--- config.mk ---
export PLATFORM = ihp-sg13g2
export DESIGN_NAME = adder_arbiter_flat
export DESIGN_NICKNAME = d
export VERILOG_FILES = /design/src/rtl/adder_arbiter_pkg.sv /design/src/rtl/adder_arbiter_if.sv /design/src/rtl/adder_arbiter_adder.sv /design/src/rtl/adder_arbiter_rr.sv /design/src/rtl/adder_arbiter.sv /design/src/flat_wrapper.sv
export SDC_FILE = /design/constraint.sdc
export NUM_CORES = 1
export LEC_CHECK = 0
export BUFFER_PORTS_ARGS = -buffer_cell sg13g2_buf_2
export CAP_MARGIN = 10
export CORE_MARGIN = 24
export CORE_UTILIZATION = 45
export CTS_CLUSTER_SIZE = 4
export DETAILED_ROUTE_END_ITERATION = 12
export PLACE_DENSITY = 0.8
export SLEW_MARGIN = 25
export SYNTH_ARGS = -nofsm -noshare
export SYNTH_HDL_FRONTEND = slang
export SYNTH_SLANG_ARGS = --single-unit
--- constraint.sdc ---
create_clock -name clk_i -period 7.1 [get_ports clk_i]
set_input_delay 0 -clock clk_i [delete_from_list [all_inputs] [get_ports clk_i]]
set_output_delay 0 -clock clk_i [all_outputs]
set_load 0.02 [all_outputs]
--- src/rtl/adder_arbiter_pkg.sv ---
// Shared types and widths for the adder arbiter slice.
package adder_arbiter_pkg;

  typedef enum logic {ARB_EMPTY, ARB_FULL} arb_state_e;

  localparam int ADDER_W = 32;

endpackage

--- src/rtl/adder_arbiter_if.sv ---
// Requester/consumer bundle around the shared adder; slave is the arbiter's view.
interface adder_arbiter_if
  import adder_arbiter_pkg::*;
#(
  parameter int NUM_REQ = 4
);
  localparam int REQ_IDX_W = $clog2(NUM_REQ);

  logic [NUM_REQ-1:0]              req_valid_i;
  logic [NUM_REQ-1:0]              req_ready_o;
  logic [NUM_REQ-1:0][ADDER_W-1:0] req_op1_i;
  logic [NUM_REQ-1:0][ADDER_W-1:0] req_op2_i;
  logic                            rsp_valid_o;
  logic [REQ_IDX_W-1:0]            rsp_id_o;
  logic [ADDER_W-1:0]              rsp_sum_o;
  logic                            rsp_ready_i;

  modport slave (
    input  req_valid_i, req_op1_i, req_op2_i, rsp_ready_i,
    output req_ready_o, rsp_valid_o, rsp_id_o, rsp_sum_o
  );

  modport master (
    output req_valid_i, req_op1_i, req_op2_i, rsp_ready_i,
    input  req_ready_o, rsp_valid_o, rsp_id_o, rsp_sum_o
  );

endinterface

--- src/rtl/adder_arbiter_adder.sv ---
// Plain 32-bit adder shared by all requesters; combinational, carry-out dropped.
module adder
  import adder_arbiter_pkg::*;
(
  input  logic [ADDER_W-1:0] adder_op1_i,
  input  logic [ADDER_W-1:0] adder_op2_i,
  output logic [ADDER_W-1:0] sum_o
);

  assign sum_o = adder_op1_i + adder_op2_i;

endmodule

--- src/rtl/adder_arbiter_rr.sv ---
// Combinational round-robin pick: first valid requester after last_grant_i, gated by en_i.
module rr_arbiter #(
  parameter int NUM_REQ   = 4,
  parameter int REQ_IDX_W = $clog2(NUM_REQ)
) (
  input  logic [NUM_REQ-1:0]   req_i,
  input  logic                 en_i,
  input  logic [REQ_IDX_W-1:0] last_grant_i,
  output logic [NUM_REQ-1:0]   gnt_o,
  output logic [REQ_IDX_W-1:0] gnt_idx_o
);

  logic found;

  always_comb begin
    gnt_o     = '0;
    gnt_idx_o = '0;
    found     = 1'b0;
    for (int k = 1; k <= NUM_REQ; k++) begin
      logic [REQ_IDX_W-1:0] cand;
      cand = REQ_IDX_W'((int'(last_grant_i) + k) % NUM_REQ);
      if (en_i && !found && req_i[cand]) begin
        found       = 1'b1;
        gnt_o[cand] = 1'b1;
        gnt_idx_o   = cand;
      end
    end
  end

endmodule

--- src/rtl/adder_arbiter.sv ---
// Shares one adder between NUM_REQ requesters; result registered one cycle after accept.
// A full, undrained result slot blocks all grants; a drain frees the slot in the same cycle.
module adder_arbiter
  import adder_arbiter_pkg::*;
#(
  parameter int NUM_REQ = 4
) (
  input  logic            clk_i,
  input  logic            rst_i,
  adder_arbiter_if.slave  bus
);

  localparam int REQ_IDX_W = $clog2(NUM_REQ);

  arb_state_e           state_q, state_d;
  logic [ADDER_W-1:0]   sum_q, sum_d;
  logic [REQ_IDX_W-1:0] id_q, id_d;
  logic [REQ_IDX_W-1:0] last_q, last_d;

  logic [NUM_REQ-1:0]   gnt;
  logic [REQ_IDX_W-1:0] gnt_idx;
  logic [ADDER_W-1:0]   op1_mux, op2_mux, sum_w;
  logic                 drain, slot_free, accept;

  assign drain     = (state_q == ARB_FULL) & bus.rsp_ready_i;
  // Grants are suppressed during reset so nothing is accepted and then lost.
  assign slot_free = ((state_q == ARB_EMPTY) | drain) & ~rst_i;
  assign accept    = |(bus.req_valid_i & gnt);

  rr_arbiter #(.NUM_REQ(NUM_REQ), .REQ_IDX_W(REQ_IDX_W)) u_rr (
    .req_i        (bus.req_valid_i),
    .en_i         (slot_free),
    .last_grant_i (last_q),
    .gnt_o        (gnt),
    .gnt_idx_o    (gnt_idx)
  );

  assign op1_mux = bus.req_op1_i[gnt_idx];
  assign op2_mux = bus.req_op2_i[gnt_idx];

  adder u_adder (
    .adder_op1_i (op1_mux),
    .adder_op2_i (op2_mux),
    .sum_o       (sum_w)
  );

  always_comb begin
    state_d = state_q;
    sum_d   = sum_q;
    id_d    = id_q;
    last_d  = last_q;
    unique case (state_q)
      ARB_EMPTY: if (accept) state_d = ARB_FULL;
      ARB_FULL:  if (drain && !accept) state_d = ARB_EMPTY;
      default:   state_d = ARB_EMPTY;
    endcase
    if (accept) begin
      sum_d  = sum_w;
      id_d   = gnt_idx;
      last_d = gnt_idx;
    end
  end

  always_ff @(posedge clk_i) begin
    if (rst_i) begin
      state_q <= ARB_EMPTY;
      sum_q   <= '0;
      id_q    <= '0;
      last_q  <= REQ_IDX_W'(NUM_REQ - 1);
    end else begin
      state_q <= state_d;
      sum_q   <= sum_d;
      id_q    <= id_d;
      last_q  <= last_d;
    end
  end

  assign bus.req_ready_o = gnt;
  assign bus.rsp_valid_o = (state_q == ARB_FULL);
  assign bus.rsp_id_o    = id_q;
  assign bus.rsp_sum_o   = sum_q;

endmodule

--- src/flat_wrapper.sv ---
// flat-port wrapper written by rule: the top's interface ports become plain ports
module adder_arbiter_flat import adder_arbiter_pkg::*;
#(
  parameter int NUM_REQ = 4
)
  (clk_i, rst_i, bus_req_valid_i, bus_req_op1_i, bus_req_op2_i, bus_rsp_ready_i, bus_req_ready_o, bus_rsp_valid_o, bus_rsp_id_o, bus_rsp_sum_o);
  adder_arbiter_if #(.NUM_REQ(NUM_REQ)) bus_i ();
  input  logic clk_i;
  input  logic rst_i;
  input wire logic [$bits(bus_i.req_valid_i)-1:0] bus_req_valid_i;
  input wire logic [$bits(bus_i.req_op1_i)-1:0] bus_req_op1_i;
  input wire logic [$bits(bus_i.req_op2_i)-1:0] bus_req_op2_i;
  input wire logic [$bits(bus_i.rsp_ready_i)-1:0] bus_rsp_ready_i;
  output wire logic [$bits(bus_i.req_ready_o)-1:0] bus_req_ready_o;
  output wire logic [$bits(bus_i.rsp_valid_o)-1:0] bus_rsp_valid_o;
  output wire logic [$bits(bus_i.rsp_id_o)-1:0] bus_rsp_id_o;
  output wire logic [$bits(bus_i.rsp_sum_o)-1:0] bus_rsp_sum_o;
  assign bus_i.req_valid_i = bus_req_valid_i;
  assign bus_i.req_op1_i = bus_req_op1_i;
  assign bus_i.req_op2_i = bus_req_op2_i;
  assign bus_i.rsp_ready_i = bus_rsp_ready_i;
  assign bus_req_ready_o = bus_i.req_ready_o;
  assign bus_rsp_valid_o = bus_i.rsp_valid_o;
  assign bus_rsp_id_o = bus_i.rsp_id_o;
  assign bus_rsp_sum_o = bus_i.rsp_sum_o;
  adder_arbiter #(.NUM_REQ(NUM_REQ)) u_core (.clk_i(clk_i), .rst_i(rst_i), .bus(bus_i));
endmodule
==> impl_metrics.yaml, run 1 <==
run_status:
  outcome: "finished clean"
die:
  die_w_um: 199
  die_h_um: 199
  ios: 302
  design.core.area_um2: 22200
  die_area_um2: 39600
  start_util_pct: 46.2
  rows: 39
  tap_cells: 0
clock_tree:
  cts_setup_buffers: 0
  cts_sinks: 37
  path_clk_slew_ps: 30
  clk_path_buf_depth: 2
  htreeDepth: 3
  cts_buffers: 9
  cts_tree: "built"
  root_buffer: "buf_8"
  cts.repair.resized: 0
  clock_latency_ps: 170
  ctsHoldBuffers: 0
drt:
  ant_nets: 0
  drt-total-wl_mm: 33.0
  avgRoutedWirePerCell_um: 32.2
  first_pass_iters: 4
  drc: 0
  num_vias: 6242
  vias_per_cell: 6.09
  drt-initial-drc-count: 346
logic_synthesis:
  synth_top_area_cell: "mux4_1"
  syn_area_per_cell_um2: 15.1
  yosys-top-cells-area: "mux4_1, dfrbpq_1, xnor2_1, nand2_1, nor2_1"
  seq_area_frac_synth_pct: 17.7
  yosys_warnings: 1
  synth_top_cell_area_share_pct: 26.0
  ys_top_cells_by_count: "nand2_1, nor2_1, mux4_1"
  synth_cells: 681
  syn_area_um2: 10300
  synth-main-ff-cell: "dfrbpq_1"
  yosysUniqueCellTypes: 35
  ys_seq_elements: 37
worst_setup_path:
  critPathArrivalTime_ps: 4260
  required_ps: 7150
  crit_type: "reg2reg"
  critPathLaunchType: "flip-flop"
  critPathMaxFanout: 8
  cp-end-kind: "flip-flop"
sta:
  final.period_utilization_pct: 59.4
  clock-skew-final_ps: 2.59
  timing.fmax_ghz: 0.237
  period_minus_slack_ps: 4210
  worst_pin_slew_ps: 376
  slew_headroom_pct: 85.0
  finalHoldViolCount: 0
  rsz0062_at_grt: "false"
  slew_violations: 0
  post-route-worst-setup-slack_ps: 2890
  setup_viol: 0
  fanout_violations: 0
  finalSetupTns_ps: 0
final_layout:
  fin_cells: 1025
  fin_util_pct: 59.3
  antennaDiodeCount: 0
  area_delta_synth_final_pct: 28.3
  seq_area_um2: 1810
  fin_nets: 1287
  multi_input_area_um2: 7640
  fillers: 1254
  drive_gt1_share_pct: 31.0
power:
  power.density_nw_per_um2: 85.6
  p_sw_mw: 0.399
  switching_share_pct: 35.4
  p_leak_nw: 645
  power_frac_comb_pct: 53.9
  p_int_mw: 0.728
  seqPwrFrac_pct: 32.1
  ir_drop_v: 0.000778
  p_clk_share_pct: 13.9
  power_mw: 1.13
grt:
  grt_max_degree: 9
  overflow: 0
  antenna_found_initial: 0
  grt_pass1_vias: 6606
  grt_pass1_wl_mm: 47.6
  grt.total_usage_pct: 10.9
placement:
  placed_cells: 1013
  place_ws_ps: 2940
  gp_congestion: 0.620
  place_hpwl_mm: 29.5
  io_buffers: 301
hold_path:
  hp-class: "in2reg"
flow_run:
  max_cap_viol_count: 0
==> placed cells by master, fill, tap and decap left out, types with 9 or more instances in the layout <==
| cell | count |
|---|---|
| or2_1 | 10 |
| nand3_1 | 35 |
| xnor2_1 | 65 |
| mux2_1 | 11 |
| nor2b_1 | 9 |
| tiehi | 37 |
| xor2_1 | 15 |
| buf_1 | 40 |
| nor3_1 | 24 |
| buf_2 | 301 |
| buf_8 | 9 |
| a21o_1 | 12 |
| dfrbpq_1 | 37 |
| mux4_1 | 70 |
| a21oi_1 | 54 |
| and2_1 | 14 |
| nand2_1 | 73 |
| o21ai_1 | 53 |
| inv_1 | 36 |
| nor2_1 | 73 |
==> final cells by class <==
| type | count | share of cell area [%] |
|---|---|---|
| Clock buffer | 9 | 1.61 |
| Clock inverter | 3 | 0.124 |
| Inverter | 35 | 1.50 |
| Multi-Input combinational cell | 563 | 58.0 |
| Sequential cell | 37 | 13.8 |
| Tie cell | 37 | 2.04 |
| Timing Repair Buffer | 341 | 22.9 |
==> power groups by stage <==
stage               registers (mW)  logic (mW)  clock network, mW
global route                 0.367       0.666              0.168
finish                       0.362       0.608              0.157
floorplan                    0.388       0.418                  0
CTS                          0.363       0.607              0.159
global placement             0.365       0.597                  0
detailed placement           0.365       0.605                  0
==> routing by layer <==
metal	routed length, um	share of wire [%]	vias up	track usage [%]
Metal1	-	-	3205	-
Metal2	17500	53	2880	26.4
Metal3	14800	45	157	17.8
Metal4	780	2.4	0	0.135
Metal5	0	0	-	0
==> critical path, cell delays in order (launching register included) <==
cell and delay (ps):
dfrbpq_1 220, buf_1 170, nand2_1 80, a22oi_1 140, a21o_1 350, buf_1 360
buf_1 370, buf_1 310, buf_1 320, mux4_1 380, nand3_1 70, nand3_1 90
nor3_1 150, o21ai_1 150, nor4_2 330, nor3_1 130, nor4_2 190, mux2_1 200
a21oi_1 70
==> worst paths after layout <==
check / endpoint / depth (start not counted) / from / slack [ps]
max: u_core.bus.rsp_sum_o[30] / 18 / u_core.last_q[1] / 2890
min: u_core.bus.rsp_id_o[1] / 2 / rst_i / 10
max reg2reg: u_core.bus.rsp_sum_o[30] / 18 / u_core.last_q[1] / 2890
min reg2reg: u_core.bus.rsp_sum_o[25] / 2 / u_core.bus.rsp_sum_o[25] / 290
==> flip-flops by register name, summed over array words and instances, names as in the netlist <==
register,flops
u_core.bus.rsp_sum_o,32
u_core.bus.rsp_valid_o,1
u_core.last_q,2
u_core.bus.rsp_id_o,2
==> metrics by stage <==
step	hold WS, ps	instance area, um^2
6_report	11.7	13200
5_1_grt	6.76	13200
4_1_cts	2.06	13200
3_5_place_dp	185	12900
3_3_place_gp	188	12900
2_1_floorplan	128	10500
==> cell families (layout without fill, tap and decap cells) <==
kind of cell / count (synthesis) / count (layout) / synth area share [%]
AO/OA/AOI/OAI: 134 / 134 / 12.8
multiplexers: 81 / 81 / 27.9
XOR/XNOR: 80 / 80 / 11.3
other: 1 / 37 / 0.0707
flip-flops: 37 / 37 / 17.7
AND/OR/NAND/NOR: 268 / 268 / 22.4
buffers and inverters: 80 / 388 / 7.83
Power figures use the tool's default switching activity.
==> inputs of run 2 (changes only) <==
ABC_AREA = 1   (was default)
PLACE_DENSITY = 0.84   (was 0.8)
clock period = 3.4 ns   (was 7.1 ns; I/O delays follow)
==> run 2 against run 1 <==
Effect of this change: the run now ends with setup timing unresolved; global-route usage is 0.61 points lower; first-iteration DRC count grew 16%; clock-buffer cell count did not move; clock skew decreased by 1.3 ps.
==> impl_metrics.yaml, run 2 <==
run_status:
  outcome: "finished, violations left"
  failed_checks: "setup timing"
clock_tree:
  path_clk_slew_ps: 30
  cts_sinks: 37
  root_buffer: "buf_8"
  clock_latency_ps: 170
  cts_tree: "built"
  clk_path_buf_depth: 2
  cts_buffers: 9
  htreeDepth: 3
grt:
  grt_max_degree: 9
  antenna_found_initial: 0
  grt.total_usage_pct: 10.2
  grt_pass1_wl_mm: 44.2
  overflow: 0
  grt_pass1_vias: 6910
worst_setup_path:
  path_buf_inv: 4
  critPathMaxFanout: 8
  required_ps: 3440
  max_stage_delay_ps: 210
  crit_type: "reg2reg"
  critPathMostFrequentCell: "nand2_2"
  slowest_stage: "dfrbpq_2"
  critPathArrivalTime_ps: 3580
  critPathLaunchType: "flip-flop"
  cp-end-kind: "flip-flop"
  crit_family: "simple AND/OR/NAND/NOR gates"
placement:
  placed_cells: 1278
  place_hpwl_mm: 25.9
  place_ws_ps: -235
  gp_congestion: 0.607
  io_buffers: 301
logic_synthesis:
  synth_top_cell_area_share_pct: 19.0
  ys_seq_elements: 37
  yosys-top-cells-area: "dfrbpq_1, a21oi_1, nand2_1, o21ai_1, mux2_1"
  seq_area_frac_synth_pct: 19.0
  syn_area_um2: 9560
  synth_top_area_cell: "dfrbpq_1"
  synth_cells: 868
  yosysMostFrequentCell: "nand2_1"
  yosysUniqueCellTypes: 32
  yosys_warnings: 1
  synth-main-ff-cell: "dfrbpq_1"
  syn_area_per_cell_um2: 11.0
  ys_top_cells_by_count: "nand2_1, a21oi_1, o21ai_1"
sta:
  setup_viol: 11
  timing.fmax_ghz: 0.283
  final.period_utilization_pct: 104
  post-route-worst-setup-slack_ps: -133
  fanout_violations: 0
  rsz0062_at_grt: "true"
  finalSetupTns_ps: -794
  clock-skew-final_ps: 1.32
  period_minus_slack_ps: 3530
  slew_headroom_pct: 91.5
  finalHoldViolCount: 0
  worst_pin_slew_ps: 212
  hold_ws_ps: 54.9
  slew_violations: 0
die:
  die_area_um2: 37600
  ios: 302
  die_h_um: 194
  design.core.area_um2: 20300
  die_w_um: 194
  tap_cells: 0
  rows: 37
  start_util_pct: 47.0
flow_run:
  max_cap_viol_count: 0
final_layout:
  drive_gt1_share_pct: 31.8
  layout_commonest_cell: "buf_2"
  largest_reg_flops: 32
  fin_nets: 1607
  fillers: 1115
  area_delta_synth_final_pct: 43.3
  antennaDiodeCount: 0
  mostFrequentLayoutCells: "buf_2, buf_1, nand2_1"
  fin_cells: 1345
drt:
  drt-initial-drc-count: 400
  wl_metal3_mm: 13.7
  first_pass_iters: 5
  vias_per_cell: 5.18
  avgRoutedWirePerCell_um: 22.8
  ant_nets: 0
  num_vias: 6971
  wl_metal4_um: 800
  wl_metal2_mm: 16.2
  drc: 0
  drt-total-wl_mm: 30.7
hold_path:
  hp-class: "in2reg"
-- run 2: logic make-up (layout without fill, tap and decap cells) --
family | Yosys count | in the layout | share of synthesized area [%]
mux | 30 | 30 | 5.69
buf+inv | 140 | 581 | 12.8
xor+xnor | 35 | 35 | 5.31
other cells | 1 | 37 | 0.0759
compound gates | 270 | 270 | 26.5
simple gates | 355 | 355 | 30.6
flops | 37 | 37 | 19.0
-- run 2: area by class of cell --
| class | instances | area, um^2 | share of cell area, % |
|---|---|---|---|
| clock inverter | 3 | 16.3 | 0.119 |
| tie | 37 | 269 | 1.96 |
| sequential | 37 | 1820 | 13.2 |
| multi-input combinational | 690 | 6650 | 48.5 |
| timing repair buffer | 482 | 4250 | 31.0 |
| clock buffer | 9 | 212 | 1.55 |
| inverter | 87 | 494 | 3.60 |
-- run 2: worst register-to-register path: cells and delay by family, from the launching register on --
| family | cells | stage delay, ps |
|---|---|---|
| AND/OR/NAND/NOR | 30 | 2120 |
| flip-flops | 1 | 210 |
| AO/OA/AOI/OAI | 3 | 330 |
| XOR/XNOR | 3 | 320 |
| buffers and inverters | 4 | 450 |
-- run 2: worst paths after layout --
check	slack [ps]	from	end	depth (start not counted)
hold / removal	50	bus_rsp_ready_i	u_core.bus.rsp_valid_o	4
setup / recovery	-130	u_core.last_q[0]	u_core.bus.rsp_sum_o[22]	40
setup reg to reg	-130	u_core.last_q[0]	u_core.bus.rsp_sum_o[22]	40
hold reg to reg	300	u_core.bus.rsp_id_o[0]	u_core.bus.rsp_id_o[0]	2
-- run 2: per-stage QoR --
| step | utilization (%) | cell area, um^2 |
|---|---|---|
| global placement | 63.2 | 12900 |
| CTS | 66.3 | 13500 |
| global route | 67.4 | 13700 |
| floorplan | - | 9820 |
| detailed placement | 63.2 | 12900 |
| finish | 67.4 | 13700 |
-- run 2: layer usage --
| metal | share of wire, % | GRT usage (%) | vias to the layer above |
|---|---|---|---|
| Metal5 | 0 | 0 | - |
| Metal4 | 2.6 | 0.312 | 0 |
| Metal3 | 45 | 16.3 | 139 |
| Metal2 | 53 | 25.4 | 3011 |
| Metal1 | - | - | 3821 |
-- run 2: repair_timing --
| action | in CTS | in global routing |
|---|---|---|
| hold buffers | 1 | 0 |
| endpoints found under the hold margin | 3 | 0 |
| pin swaps | 10 | 17 |
| gates resized for setup | 22 | 30 |
| endpoints found under the setup margin | 11 | 15 |
| setup buffers | 38 | 28 |
Power of run 2 is left out: the tool's default activity adds up to more than one toggle a clock period on the data nets, which glitch-free logic cannot reach.
==> inputs of run 3 (changes only) <==
CORE_ASPECT_RATIO = 2   (was default)
MAX_ROUTING_LAYER = Metal4   (was default)
TNS_END_PERCENT = 100   (was default)
==> run 3 against run 2 <==
Effect of this change: global-route usage grew 3.6 points; core utilization shrank 1.8 points; final cell count down 1.7%; the run still ends with setup timing unresolved; largest cell class unchanged; sequential cell count did not move; critical path type unchanged; clock-buffer cell count unchanged; wire length decreased by 3.0%.
==> impl_metrics.yaml, run 3 (synthesized netlist as in run 2, its figures left out) <==
run_status:
  outcome: "finished, violations left"
  failed_checks: "setup timing"
worst_setup_path:
  critPathMostFrequentCell: "nand2_2"
  path_buf_inv: 6
  required_ps: 3440
  critPathMaxFanout: 8
  critPathArrivalTime_ps: 3500
  crit_family: "simple AND/OR/NAND/NOR gates"
  slowest_stage: "nand4_1"
  crit_type: "reg2reg"
  critPathLaunchType: "flip-flop"
  cp-end-kind: "flip-flop"
  max_stage_delay_ps: 240
grt:
  overflow: 0
  grt.total_usage_pct: 13.9
  grt_max_degree: 9
  grt_pass1_wl_mm: 43.9
  use_metal2_pct: 26.3
  grt_busiest_layer: "Metal2"
  use_metal4_pct: 0
  grt_pass1_vias: 6719
  gr-usage-metal3_pct: 15.1
  antenna_found_initial: 0
placement:
  gp_congestion: 0.753
  place_hpwl_mm: 26.1
  place_area_um2: 12900
  placed_cells: 1286
  io_buffers: 301
clock_tree:
  cts_buffers: 9
  path_clk_slew_ps: 30
  clock_latency_ps: 170
  cts_sinks: 37
  cts_tree: "built"
  htreeDepth: 3
  root_buffer: "buf_8"
  clk_path_buf_depth: 2
final_layout:
  largest_reg_flops: 32
  fin_nets: 1584
  design_area_um2: 13500
  fin_util_pct: 65.6
  antennaDiodeCount: 0
  fin_cells: 1322
  fillers: 1227
  mostFrequentLayoutCells: "buf_2, nand2_1, a21oi_1"
  layout_commonest_cell: "buf_2"
  drive_gt1_share_pct: 31.5
  area_delta_synth_final_pct: 41.1
sta:
  post-route-worst-setup-slack_ps: -56.1
  setup_viol: 5
  final.period_utilization_pct: 102
  fanout_violations: 0
  period_minus_slack_ps: 3460
  clock-skew-final_ps: 1.69
  worst_pin_slew_ps: 222
  rsz0062_at_grt: "true"
  slew_violations: 0
  slew_headroom_pct: 91.2
  finalHoldViolCount: 0
  timing.fmax_ghz: 0.289
  finalSetupTns_ps: -205
drt:
  first_pass_iters: 4
  drc: 0
  drt-initial-drc-count: 531
  vias_per_cell: 5.26
  avgRoutedWirePerCell_um: 22.5
  drt-total-wl_mm: 29.8
  num_vias: 6955
  ant_nets: 0
die:
  die_w_um: 151
  tap_cells: 0
  start_util_pct: 46.5
  design.core.area_um2: 20600
  die_h_um: 254
  die_area_um2: 38400
  ios: 302
  rows: 53
hold_path:
  hp-class: "in2reg"
flow_run:
  max_cap_viol_count: 0
-- run 3: repair_timing --
item	4_1_cts	5_1_grt
pin swaps	10	16
setup buffers	15	14
gates resized for setup	11	26
endpoints found under the hold margin	2	0
hold buffers	2	0
setup endpoints to repair	8	14
-- run 3: worst paths after layout --
kind	startpoint	to	slack, ps	depth (start not counted)
max	u_core.last_q[0]	u_core.bus.rsp_sum_o[22]	-60	36
min	rst_i	u_core.last_q[0]	60	3
max reg2reg	u_core.last_q[0]	u_core.bus.rsp_sum_o[22]	-60	36
min reg2reg	u_core.bus.rsp_id_o[0]	u_core.bus.rsp_id_o[0]	300	2
-- run 3: worst min-delay path, delay by kind of cell --
family / cells / cell delay [ps]
and+or+nand+nor: 1 / 50
buffers and inverters: 1 / 80
AOI/OAI and AO/OA: 1 / 40
-- run 3: layout make-up --
class	count	area, um^2	share of cell area, %
Clock inverter	3	16.3	0.121
Multi-Input combinational cell	690	6600	48.9
Clock buffer	9	212	1.57
Timing Repair Buffer	459	4090	30.3
Inverter	87	494	3.66
Tie cell	37	269	1.99
Sequential cell	37	1810	13.4
-- run 3: through the flow --
step | hold WS [ps] | worst slack [ps]
floorplan | 148 | 158
global placement | 171 | 18.9
detailed placement | 171 | -107
CTS | 47.1 | 3.22
global route | 49.9 | -411
finish | 58.7 | -56.1
-- run 3: metal layers --
| metal | wire, um | up-vias |
|---|---|---|
| Metal5 | 0 | - |
| Metal4 | 821 | 0 |
| Metal3 | 12700 | 176 |
| Metal2 | 16200 | 3012 |
| Metal1 | - | 3767 |
Power of run 3 is left out for the same reason.
